### src/rtl/logic_gates_acc_if.sv
// Operand/result bus for logic_gates_acc. Adds oPop when LOGIC_GATES_ACC_POPCNT_EN is defined.
interface logic_gates_acc_if #(
  parameter int WIDTH = 8,
  parameter int CNT_W = 8
);
  logic             iValid;
  logic [WIDTH-1:0] iA;
  logic [WIDTH-1:0] iB;
  logic [2:0]       iOp;
  logic             iAcc;
  logic             iLast;
  logic             oValid;
  logic [WIDTH-1:0] oY;
  logic             oDone;
  logic [CNT_W-1:0] oCount;
`ifdef LOGIC_GATES_ACC_POPCNT_EN
  logic [$clog2(WIDTH+1)-1:0] oPop;

  modport master (output iValid, iA, iB, iOp, iAcc, iLast,
                  input  oValid, oY, oDone, oCount, oPop);
  modport slave  (input  iValid, iA, iB, iOp, iAcc, iLast,
                  output oValid, oY, oDone, oCount, oPop);
`else
  modport master (output iValid, iA, iB, iOp, iAcc, iLast,
                  input  oValid, oY, oDone, oCount);
  modport slave  (input  iValid, iA, iB, iOp, iAcc, iLast,
                  output oValid, oY, oDone, oCount);
`endif
endinterface

### src/rtl/logic_gates_acc.sv
// Bitwise logic unit with direct and multi-beat accumulate modes and a saturating result counter.
// Optional popcount output enabled by defining LOGIC_GATES_ACC_POPCNT_EN.
module logic_gates_acc #(
  parameter int WIDTH = 8,
  parameter int CNT_W = 8
) (
  input  logic             iClk,
  input  logic             iRst,
  logic_gates_acc_if.slave bus
);

  localparam logic [2:0] OP_AND  = 3'b000;
  localparam logic [2:0] OP_OR   = 3'b001;
  localparam logic [2:0] OP_NOT  = 3'b010;
  localparam logic [2:0] OP_XOR  = 3'b011;
  localparam logic [2:0] OP_NAND = 3'b100;
  localparam logic [2:0] OP_NOR  = 3'b101;
  localparam logic [2:0] OP_XNOR = 3'b110;
  localparam logic [2:0] OP_PASS = 3'b111;

  typedef enum logic [0:0] {IDLE = 1'b0, ACC = 1'b1} stateE;

  function automatic logic [WIDTH-1:0] directOp(input logic [2:0] op,
                                                input logic [WIDTH-1:0] a,
                                                input logic [WIDTH-1:0] b);
    case (op)
      OP_AND:  directOp = a & b;
      OP_OR:   directOp = a | b;
      OP_NOT:  directOp = ~a;
      OP_XOR:  directOp = a ^ b;
      OP_NAND: directOp = ~(a & b);
      OP_NOR:  directOp = ~(a | b);
      OP_XNOR: directOp = ~(a ^ b);
      default: directOp = a;
    endcase
  endfunction

  // Inverting ops accumulate with their base op; inversion happens only on the way out.
  function automatic logic [WIDTH-1:0] accStep(input logic [2:0] op,
                                               input logic [WIDTH-1:0] acc,
                                               input logic [WIDTH-1:0] a);
    case (op)
      OP_AND, OP_NAND: accStep = acc & a;
      OP_OR,  OP_NOR:  accStep = acc | a;
      OP_XOR, OP_XNOR: accStep = acc ^ a;
      OP_NOT:          accStep = ~a;
      default:         accStep = a;
    endcase
  endfunction

  function automatic logic [WIDTH-1:0] finalize(input logic [2:0] op,
                                                input logic [WIDTH-1:0] v);
    case (op)
      OP_NAND, OP_NOR, OP_XNOR: finalize = ~v;
      default:                  finalize = v;
    endcase
  endfunction

  function automatic logic [WIDTH-1:0] loadVal(input logic [2:0] op,
                                               input logic [WIDTH-1:0] a);
    if (op == OP_NOT) begin
      loadVal = ~a;
    end else begin
      loadVal = a;
    end
  endfunction

`ifdef LOGIC_GATES_ACC_POPCNT_EN
  localparam int PW = $clog2(WIDTH+1);

  function automatic logic [PW-1:0] popCount(input logic [WIDTH-1:0] v);
    popCount = {PW{1'b0}};
    for (int i = 0; i < WIDTH; i++) begin
      popCount = popCount + PW'(v[i]);
    end
  endfunction

  logic [PW-1:0] popR;
`endif

  stateE            stateR;
  logic [2:0]       opR;
  logic [WIDTH-1:0] accR;
  logic [WIDTH-1:0] yR;
  logic             validR;
  logic             doneR;
  logic [CNT_W-1:0] countR;

  logic [WIDTH-1:0] loadS;
  logic [WIDTH-1:0] stepS;
  logic [WIDTH-1:0] resultS;
  logic             emitS;
  logic             doneS;
  logic [CNT_W-1:0] countNextS;

  // Decide whether this cycle produces a result and what it is.
  always_comb begin
    loadS   = loadVal(bus.iOp, bus.iA);
    stepS   = accStep(opR, accR, bus.iA);
    emitS   = 1'b0;
    doneS   = 1'b0;
    resultS = yR;
    case (stateR)
      IDLE: begin
        if (bus.iValid) begin
          if (!bus.iAcc) begin
            emitS   = 1'b1;
            resultS = directOp(bus.iOp, bus.iA, bus.iB);
          end else if (bus.iLast) begin
            emitS   = 1'b1;
            doneS   = 1'b1;
            resultS = finalize(bus.iOp, loadS);
          end else begin
            emitS = 1'b0;
          end
        end else begin
          emitS = 1'b0;
        end
      end
      ACC: begin
        if (bus.iValid && bus.iLast) begin
          emitS   = 1'b1;
          doneS   = 1'b1;
          resultS = finalize(opR, stepS);
        end else begin
          emitS = 1'b0;
        end
      end
      default: begin
        emitS = 1'b0;
      end
    endcase
    if (countR == {CNT_W{1'b1}}) begin
      countNextS = countR;
    end else begin
      countNextS = countR + CNT_W'(1);
    end
  end

  // FSM, accumulator and registered result outputs.
  always_ff @(posedge iClk or posedge iRst) begin
    if (iRst) begin
      stateR <= IDLE;
      opR    <= 3'b000;
      accR   <= {WIDTH{1'b0}};
      yR     <= {WIDTH{1'b0}};
      validR <= 1'b0;
      doneR  <= 1'b0;
      countR <= {CNT_W{1'b0}};
`ifdef LOGIC_GATES_ACC_POPCNT_EN
      popR   <= {PW{1'b0}};
`endif
    end else begin
      validR <= emitS;
      doneR  <= doneS;
      if (emitS) begin
        yR     <= resultS;
        countR <= countNextS;
`ifdef LOGIC_GATES_ACC_POPCNT_EN
        popR   <= popCount(resultS);
`endif
      end
      case (stateR)
        IDLE: begin
          if (bus.iValid && bus.iAcc) begin
            opR  <= bus.iOp;
            accR <= loadS;
            if (!bus.iLast) begin
              stateR <= ACC;
            end
          end
        end
        ACC: begin
          if (bus.iValid) begin
            accR <= stepS;
            if (bus.iLast) begin
              stateR <= IDLE;
            end
          end
        end
        default: begin
          stateR <= IDLE;
        end
      endcase
    end
  end

  assign bus.oValid = validR;
  assign bus.oY     = yR;
  assign bus.oDone  = doneR;
  assign bus.oCount = countR;
`ifdef LOGIC_GATES_ACC_POPCNT_EN
  assign bus.oPop   = popR;
`endif

endmodule

### src/flat_wrapper.sv
// flat-port wrapper written by rule: the top's interface ports become plain ports
module logic_gates_acc_flat 
#(
  parameter int WIDTH = 8,
  parameter int CNT_W = 8
)
  (iClk, iRst, bus_iValid, bus_iA, bus_iB, bus_iOp, bus_iAcc, bus_iLast, bus_oValid, bus_oY, bus_oDone, bus_oCount);
  logic_gates_acc_if #(.WIDTH(WIDTH), .CNT_W(CNT_W)) bus_i ();
  input  logic iClk;
  input  logic iRst;
  input wire logic [$bits(bus_i.iValid)-1:0] bus_iValid;
  input wire logic [$bits(bus_i.iA)-1:0] bus_iA;
  input wire logic [$bits(bus_i.iB)-1:0] bus_iB;
  input wire logic [$bits(bus_i.iOp)-1:0] bus_iOp;
  input wire logic [$bits(bus_i.iAcc)-1:0] bus_iAcc;
  input wire logic [$bits(bus_i.iLast)-1:0] bus_iLast;
  output wire logic [$bits(bus_i.oValid)-1:0] bus_oValid;
  output wire logic [$bits(bus_i.oY)-1:0] bus_oY;
  output wire logic [$bits(bus_i.oDone)-1:0] bus_oDone;
  output wire logic [$bits(bus_i.oCount)-1:0] bus_oCount;
  assign bus_i.iValid = bus_iValid;
  assign bus_i.iA = bus_iA;
  assign bus_i.iB = bus_iB;
  assign bus_i.iOp = bus_iOp;
  assign bus_i.iAcc = bus_iAcc;
  assign bus_i.iLast = bus_iLast;
  assign bus_oValid = bus_i.oValid;
  assign bus_oY = bus_i.oY;
  assign bus_oDone = bus_i.oDone;
  assign bus_oCount = bus_i.oCount;
  logic_gates_acc #(.WIDTH(WIDTH), .CNT_W(CNT_W)) u_core (.iClk(iClk), .iRst(iRst), .bus(bus_i));
endmodule
### config.mk
export PLATFORM = asap7
export DESIGN_NAME = logic_gates_acc_flat
export DESIGN_NICKNAME = d
export VERILOG_FILES = /design/src/rtl/logic_gates_acc_if.sv /design/src/rtl/logic_gates_acc.sv /design/src/flat_wrapper.sv
export SDC_FILE = /design/constraint.sdc
export NUM_CORES = 1
export LEC_CHECK = 0
export ABC_AREA = 1
export BUFFER_PORTS_ARGS = -buffer_cell BUFx2_ASAP7_75t_R
export CAP_MARGIN = 5
export CORE_MARGIN = 1
export CORE_UTILIZATION = 56
export CORNER = TC
export DETAILED_ROUTE_END_ITERATION = 10
export HOLD_SLACK_MARGIN = 12.0
export PLACE_DENSITY = 0.82
export REMOVE_ABC_BUFFERS = 1
export SKIP_CTS_REPAIR_TIMING = 1
export SLEW_MARGIN = 10
export SYNTH_ARGS = -nofsm -noshare
export SYNTH_HDL_FRONTEND = slang
export SYNTH_SLANG_ARGS = --single-unit
### constraint.sdc
# times in ps, capacitances in fF
create_clock -name iClk -period 250 [get_ports iClk]
set_input_delay 50 -clock iClk [delete_from_list [all_inputs] [get_ports iClk]]
set_output_delay 50 -clock iClk [all_outputs]
set_load 2 [all_outputs]
==> results of run 1 <==
[how the worst max path moves through the flow]
stage                                  endpoint  slack [ps]  cells past startpoint
2_1_floorplan  u_core.bus.oCount[5]$_DFFE_PP0P_        -130                      6
3_3_place_gp         u_core.accR[2]$_DFFE_PP0P_         -13                      7
3_5_place_dp         u_core.accR[1]$_DFFE_PP0P_         -15                      7
4_1_cts              u_core.accR[1]$_DFFE_PP0P_         -15                      7
5_1_grt        u_core.bus.oCount[0]$_DFFE_PP0P_         -18                      8
6_report       u_core.bus.oCount[0]$_DFFE_PP0P_          -9                      8
[metrics by stage]
step | power, W | instance area (sq um) | utilization [%]
2_1_floorplan | 0.000660 | 62.2 | -
3_3_place_gp | 0.000818 | 74.4 | 66.4
3_5_place_dp | 0.000830 | 74.4 | 66.4
4_1_cts | 0.000949 | 75.3 | 67.3
5_1_grt | 0.00103 | 77.8 | 69.4
6_report | 0.000999 | 77.8 | 69.4
[worst reg2reg max path, stage delays in order, from the launching register on]
cell	delay, ps
DFFASRHQNx1	63
NOR2x1	21
NAND2x1	20
NOR2x1	18
NAND2x1	19
NOR2x1	17
AO21x1	31
BUFx6f	23
XOR2x2	33
[area by class of cell]
type,instances,share of cell area [%]
Multi-Input combinational cell,411,60.1
Timing Repair Buffer,135,15.5
Sequential cell,30,14.6
Inverter,66,4.05
Tap cell,78,2.92
Tie cell,30,1.69
Clock buffer,7,1.18
[logic make-up after synthesis]
family | Yosys count | synth area share (%)
compound gates | 140 | 25.1
xor+xnor | 21 | 5.27
buf+inv | 94 | 9.60
flops | 30 | 17.8
other cells | 1 | 0.0684
simple gates | 250 | 42.2
[cell usage in the layout (no fill, tap or decap)]
cell type,n
INVx8,1
AND3x1,5
NAND2x1,72
BUFx2,44
INVx1,55
NAND3x2,1
OR2x2,9
NAND3x1,35
DFFASRHQNx1,30
AND2x2,12
BUFx6f,15
OA21x2,6
NOR2x1,77
TIEHIx1,30
OAI21x1,45
OAI22x1,12
BUFx3,76
XOR2x2,20
AOI21x1,49
INVx2,9
NAND2x2,2
NOR2x2,11
NOR3x1,26
AOI22x1,5
INVx3,1
BUFx4,5
BUFx10,2
XNOR2x2,1
AO21x1,23
[state kept, by name, summed over array words and instances (netlist names)]
register / count
u_core.stateR: 1
u_core.bus.oY: 8
u_core.opR: 3
u_core.bus.oCount: 8
u_core.bus.oValid: 1
u_core.accR: 8
u_core.bus.oDone: 1
[power breakdown]
group | internal, W | switching [W] | total [W] | leakage (nW)
logic | 0.000296 | 0.000368 | 0.000665 | 51.5
clock network | 0.0000695 | 0.0000510 | 0.000121 | 1.21
registers | 0.000177 | 0.0000365 | 0.000213 | 5.27
total | 0.000543 | 0.000456 | 0.000999 | 58.0
[layer usage]
metal  GRT usage [%]  up-vias  wire length (microns)
M1                 -     1990                      -
M2              22.5     2702                    455
M3              23.5      340                    739
M4              1.91       34                    165
M5              2.46        0                     32
M6                 0        0                      0
M7                 0        -                      0
==> flow_summary.toml, run 1 <==
[clocking]
clk_latency_ps = 55
numCtsBuffers = 5
htree_num_levels = 2
cts_root_buffer = "BUFx4"
cts.clk_slew.worst_paths_ps = 21
cts_tree = "done"
clkSinkCount = 30
cts_buffer_depth = 2

[route]
wl_per_cell_microns = 1.84
wl_microns = 1390
dr.pass1.iters = 4
ant_nets = 0
drtIter0Drc = 73
vias_per_cell = 6.69
drcViolationCount = 0
vias = 5066

[sta]
layout_setup_ws_ps = -9.50
worstMarginPinSlew_ps = 104
fin_hold_ws_ps = 25.8
rsz0062_at_grt = "yes"
min_period_over_period_pct = 104
setup_tns_ps = -40.5
slew_viol_final = 0
clock-skew-final_ps = 2.90
slew_headroom_pct = 67.4
fmax_ghz = 3.85
finalHoldViolCount = 0
period_minus_slack_ps = 259
finalSetupViolations = 14

[global_routing]
overflow = 0
grt_pass1_vias = 4863
track_usage_pct = 10.5
grt_pass1_wl_microns = 2240
grt_max_degree = 31

[pwr]
power.density_nw_per_um2 = 12800
leakagePower_nw = 58.0
vdd_ir_drop_max_v = 0.00668

[floorplan]
chipWidth_microns = 12.7
rows = 39
io_pins = 42
fp.coreArea_sq_um = 112
fp.dieH_microns = 12.7
die_area_sq_um = 161
initial_core_util_pct = 57.1

[synth]
synthTopCellsByCount = "NOR2x1, NAND2x1, INVx1"
seq_area_frac_synth_pct = 17.8
async_flop_share_pct = 100
synth_cell_types = 29
avgSynthCellArea_sq_um = 0.119
synth_area_leader_cell = "DFFASRHQNx1"
synth_warnings = 1
synth-seq-cells = 30
syn-cell-area_sq_um = 64.0
synth.top_cell.area_share_pct = 17.8
synth_area_leaders = "DFFASRHQNx1, NOR2x1, NAND2x1"
syn-instance-count = 536
synth.most_common_cell = "NOR2x1"
synth_flop_cell = "DFFASRHQNx1"

[final_layout]
seq_area_sq_um = 11.4
diodes = 0
drive_above_1_share_pct = 31.7
nFillCells = 545
area_growth_pct = 21.6
instances_no_fill = 757
multiInputGateArea_sq_um = 46.7
finalNetCount = 703

[critical_path]
crit_arrival_ps = 300
slowest_stage = "DFFASRHQNx1"
crit_buf_inv = 1
crit_fanout = 5
crit_type = "register to register"
max_stage_delay_ps = 63
crit_required_ps = 290
path_cells = "NOR2x1 > NAND2x1 > NOR2x1 > NAND2x1 > NOR2x1 > AO21x1 > BUFx6f > XOR2x2"
path_delay_family = "simple AND/OR/NAND/NOR gates"
cp-end-kind = "register"
crit_path_start_kind = "register"
startpoint = "u_core.bus.oCount[0]$_DFFE_PP0P_"
crit-reg2reg-launch = "u_core.bus.oCount[0]$_DFFE_PP0P_"
regToRegSetupSlack_ps = -9
crit_path_frequent_cell = "NOR2x1"
reg2reg_to = "u_core.bus.oCount[0]$_DFFE_PP0P_"
reg2reg_depth = 8

[worst_hold_path]
hold_path_class = "input pin to async pin"

[status]
status = "finished with violations"
violations = "setup timing"

[placement]
place_inst = 727
portBuffers = 41
dp_hpwl_microns = 1100
gp_congestion = 0.601
pre_cts_slack_ps = -15.2

[run]
cap_violations = 0
Note: power is estimated with default switching activity, not from simulation.
==> run 2, diff against run 1 <==
--- a/config.mk
+++ b/config.mk
@@ -8,6 +8,7 @@
 export ABC_AREA = 1
 export BUFFER_PORTS_ARGS = -buffer_cell BUFx2_ASAP7_75t_R
 export CAP_MARGIN = 5
+export CORE_ASPECT_RATIO = 1.5
 export CORE_MARGIN = 1
 export CORE_UTILIZATION = 56
 export CORNER = TC
==> flow_summary.toml, run 2 (synthesis results as in run 1) <==
[pwr]
power.density_nw_per_um2 = 12600
vdd_ir_drop_max_v = 0.00392
leakagePower_nw = 59.2

[placement]
gp_congestion = 0.563
dp_hpwl_microns = 1140
portBuffers = 41
place_inst = 756

[clocking]
clkSinkCount = 30
cts_root_buffer = "BUFx4"
cts.clk_slew.worst_paths_ps = 22
htree_num_levels = 2
clk_latency_ps = 55
cts_buffer_depth = 2
cts_tree = "done"
numCtsBuffers = 5

[sta]
layout_setup_ws_ps = -4.95
worstMarginPinSlew_ps = 108
fin_hold_ws_ps = 21.2
min_period_over_period_pct = 102
fmax_ghz = 3.92
rsz0062_at_grt = "yes"
clock-skew-final_ps = 2.98
period_minus_slack_ps = 255
slew_headroom_pct = 66.4
finalSetupViolations = 13
slew_viol_final = 0
finalHoldViolCount = 0

[status]
status = "finished with violations"
violations = "setup timing"

[critical_path]
crit_fanout = 8
crit_path_start_kind = "register"
crit_arrival_ps = 304
cp-end-kind = "register"
crit_type = "register to register"
crit_required_ps = 299

[floorplan]
io_pins = 42
initial_core_util_pct = 56.8
chipWidth_microns = 10.7
fp.coreArea_sq_um = 113
rows = 48
fp.dieH_microns = 15.1
die_area_sq_um = 162

[route]
wl_m3_microns = 800
ant_nets = 0
drcViolationCount = 0
drtIter0Drc = 66
top_layer = "M7"
vias_per_cell = 6.36
vias = 4944
dr.pass1.iters = 4
wl_microns = 1380
wl_per_cell_microns = 1.77
dr_wl_m4_microns = 119
wl_m2_microns = 405

[global_routing]
grt_max_degree = 31
grt_pass1_vias = 4882
overflow = 0
track_usage_pct = 10.7
grt_pass1_wl_microns = 2220

[final_layout]
nFillCells = 580
instances_no_fill = 777
drive_above_1_share_pct = 32.5
finalNetCount = 704
final_common_cell = "NOR2x1"
final_cell_mix = "NOR2x1, BUFx3, NAND2x1"
area_growth_pct = 23.5
diodes = 0

[run]
cap_violations = 0

[worst_hold_path]
hold_path_class = "input pin to register"
[run 2: changes by cell type in the layout (fill, tap and decap cells not counted), sizes merged]
cell and change:
BUF +2
[run 2: final cells by class]
type / instances / area [sq um] / area share (%)
multi-input combinational: 411 / 46.7 / 59.2
timing repair buffer: 136 / 12.6 / 15.9
sequential: 30 / 11.4 / 14.4
inverter: 66 / 3.21 / 4.06
tap: 96 / 2.80 / 3.55
tie: 30 / 1.31 / 1.66
clock buffer: 8 / 0.962 / 1.22
[run 2: through the flow]
stage / setup slack (ps) / utilization, % / setup TNS [ps] / power (W) / instance area, sq um
5_1_grt: -10.8 / 70.1 / -149 / 0.00103 / 79.0
6_report: -4.95 / 70.1 / -20.3 / 0.000995 / 79.0
3_3_place_gp: -12.0 / 67.7 / -130 / 0.000823 / 76.3
3_5_place_dp: -15.3 / 67.7 / -209 / 0.000838 / 76.3
4_1_cts: -11.8 / 68.5 / -203 / 0.000961 / 77.2
2_1_floorplan: -130 / - / -3014 / 0.000660 / 62.2
[run 2: worst max-delay path: stages, from the launching register on]
cell and delay (ps):
DFFASRHQNx1 70, BUFx6f 27, AO21x1 28, NAND2x2 34, NOR2x1 30, INVx2 15
AND3x1 29, OAI22x1 14
[run 2: per-layer routing]
metal  global-route usage (%)  vias up
M7                          0        -
M1                          -     1994
M2                       20.1     2631
M5                       3.09        4
M3                       25.9      260
M6                          0        4
M4                       1.77       51
[run 2: worst paths after layout]
check | startpoint | end | slack [ps] | cells after the start
max | u_core.opR[2]$_DFFE_PP0P_ | u_core.accR[7]$_DFFE_PP0P_ | -5 | 7
min | bus_iValid | u_core.stateR$_DFF_PP0_ | 21 | 3
max reg2reg | u_core.opR[2]$_DFFE_PP0P_ | u_core.accR[7]$_DFFE_PP0P_ | -5 | 7
min reg2reg | u_core.bus.oCount[7]$_DFFE_PP0P_ | u_core.bus.oCount[6]$_DFFE_PP0P_ | 69 | 1
max in group asynchronous | iRst | u_core.accR[3]$_DFFE_PP0P_ | 194 | 3
min in group asynchronous | iRst | u_core.accR[0]$_DFFE_PP0P_ | 25 | 3
[run 2: power by group]
part / switching, W / internal [W]
combinational: 0.000370 / 0.000293
clock: 0.0000541 / 0.0000700
sequential: 0.0000315 / 0.000177
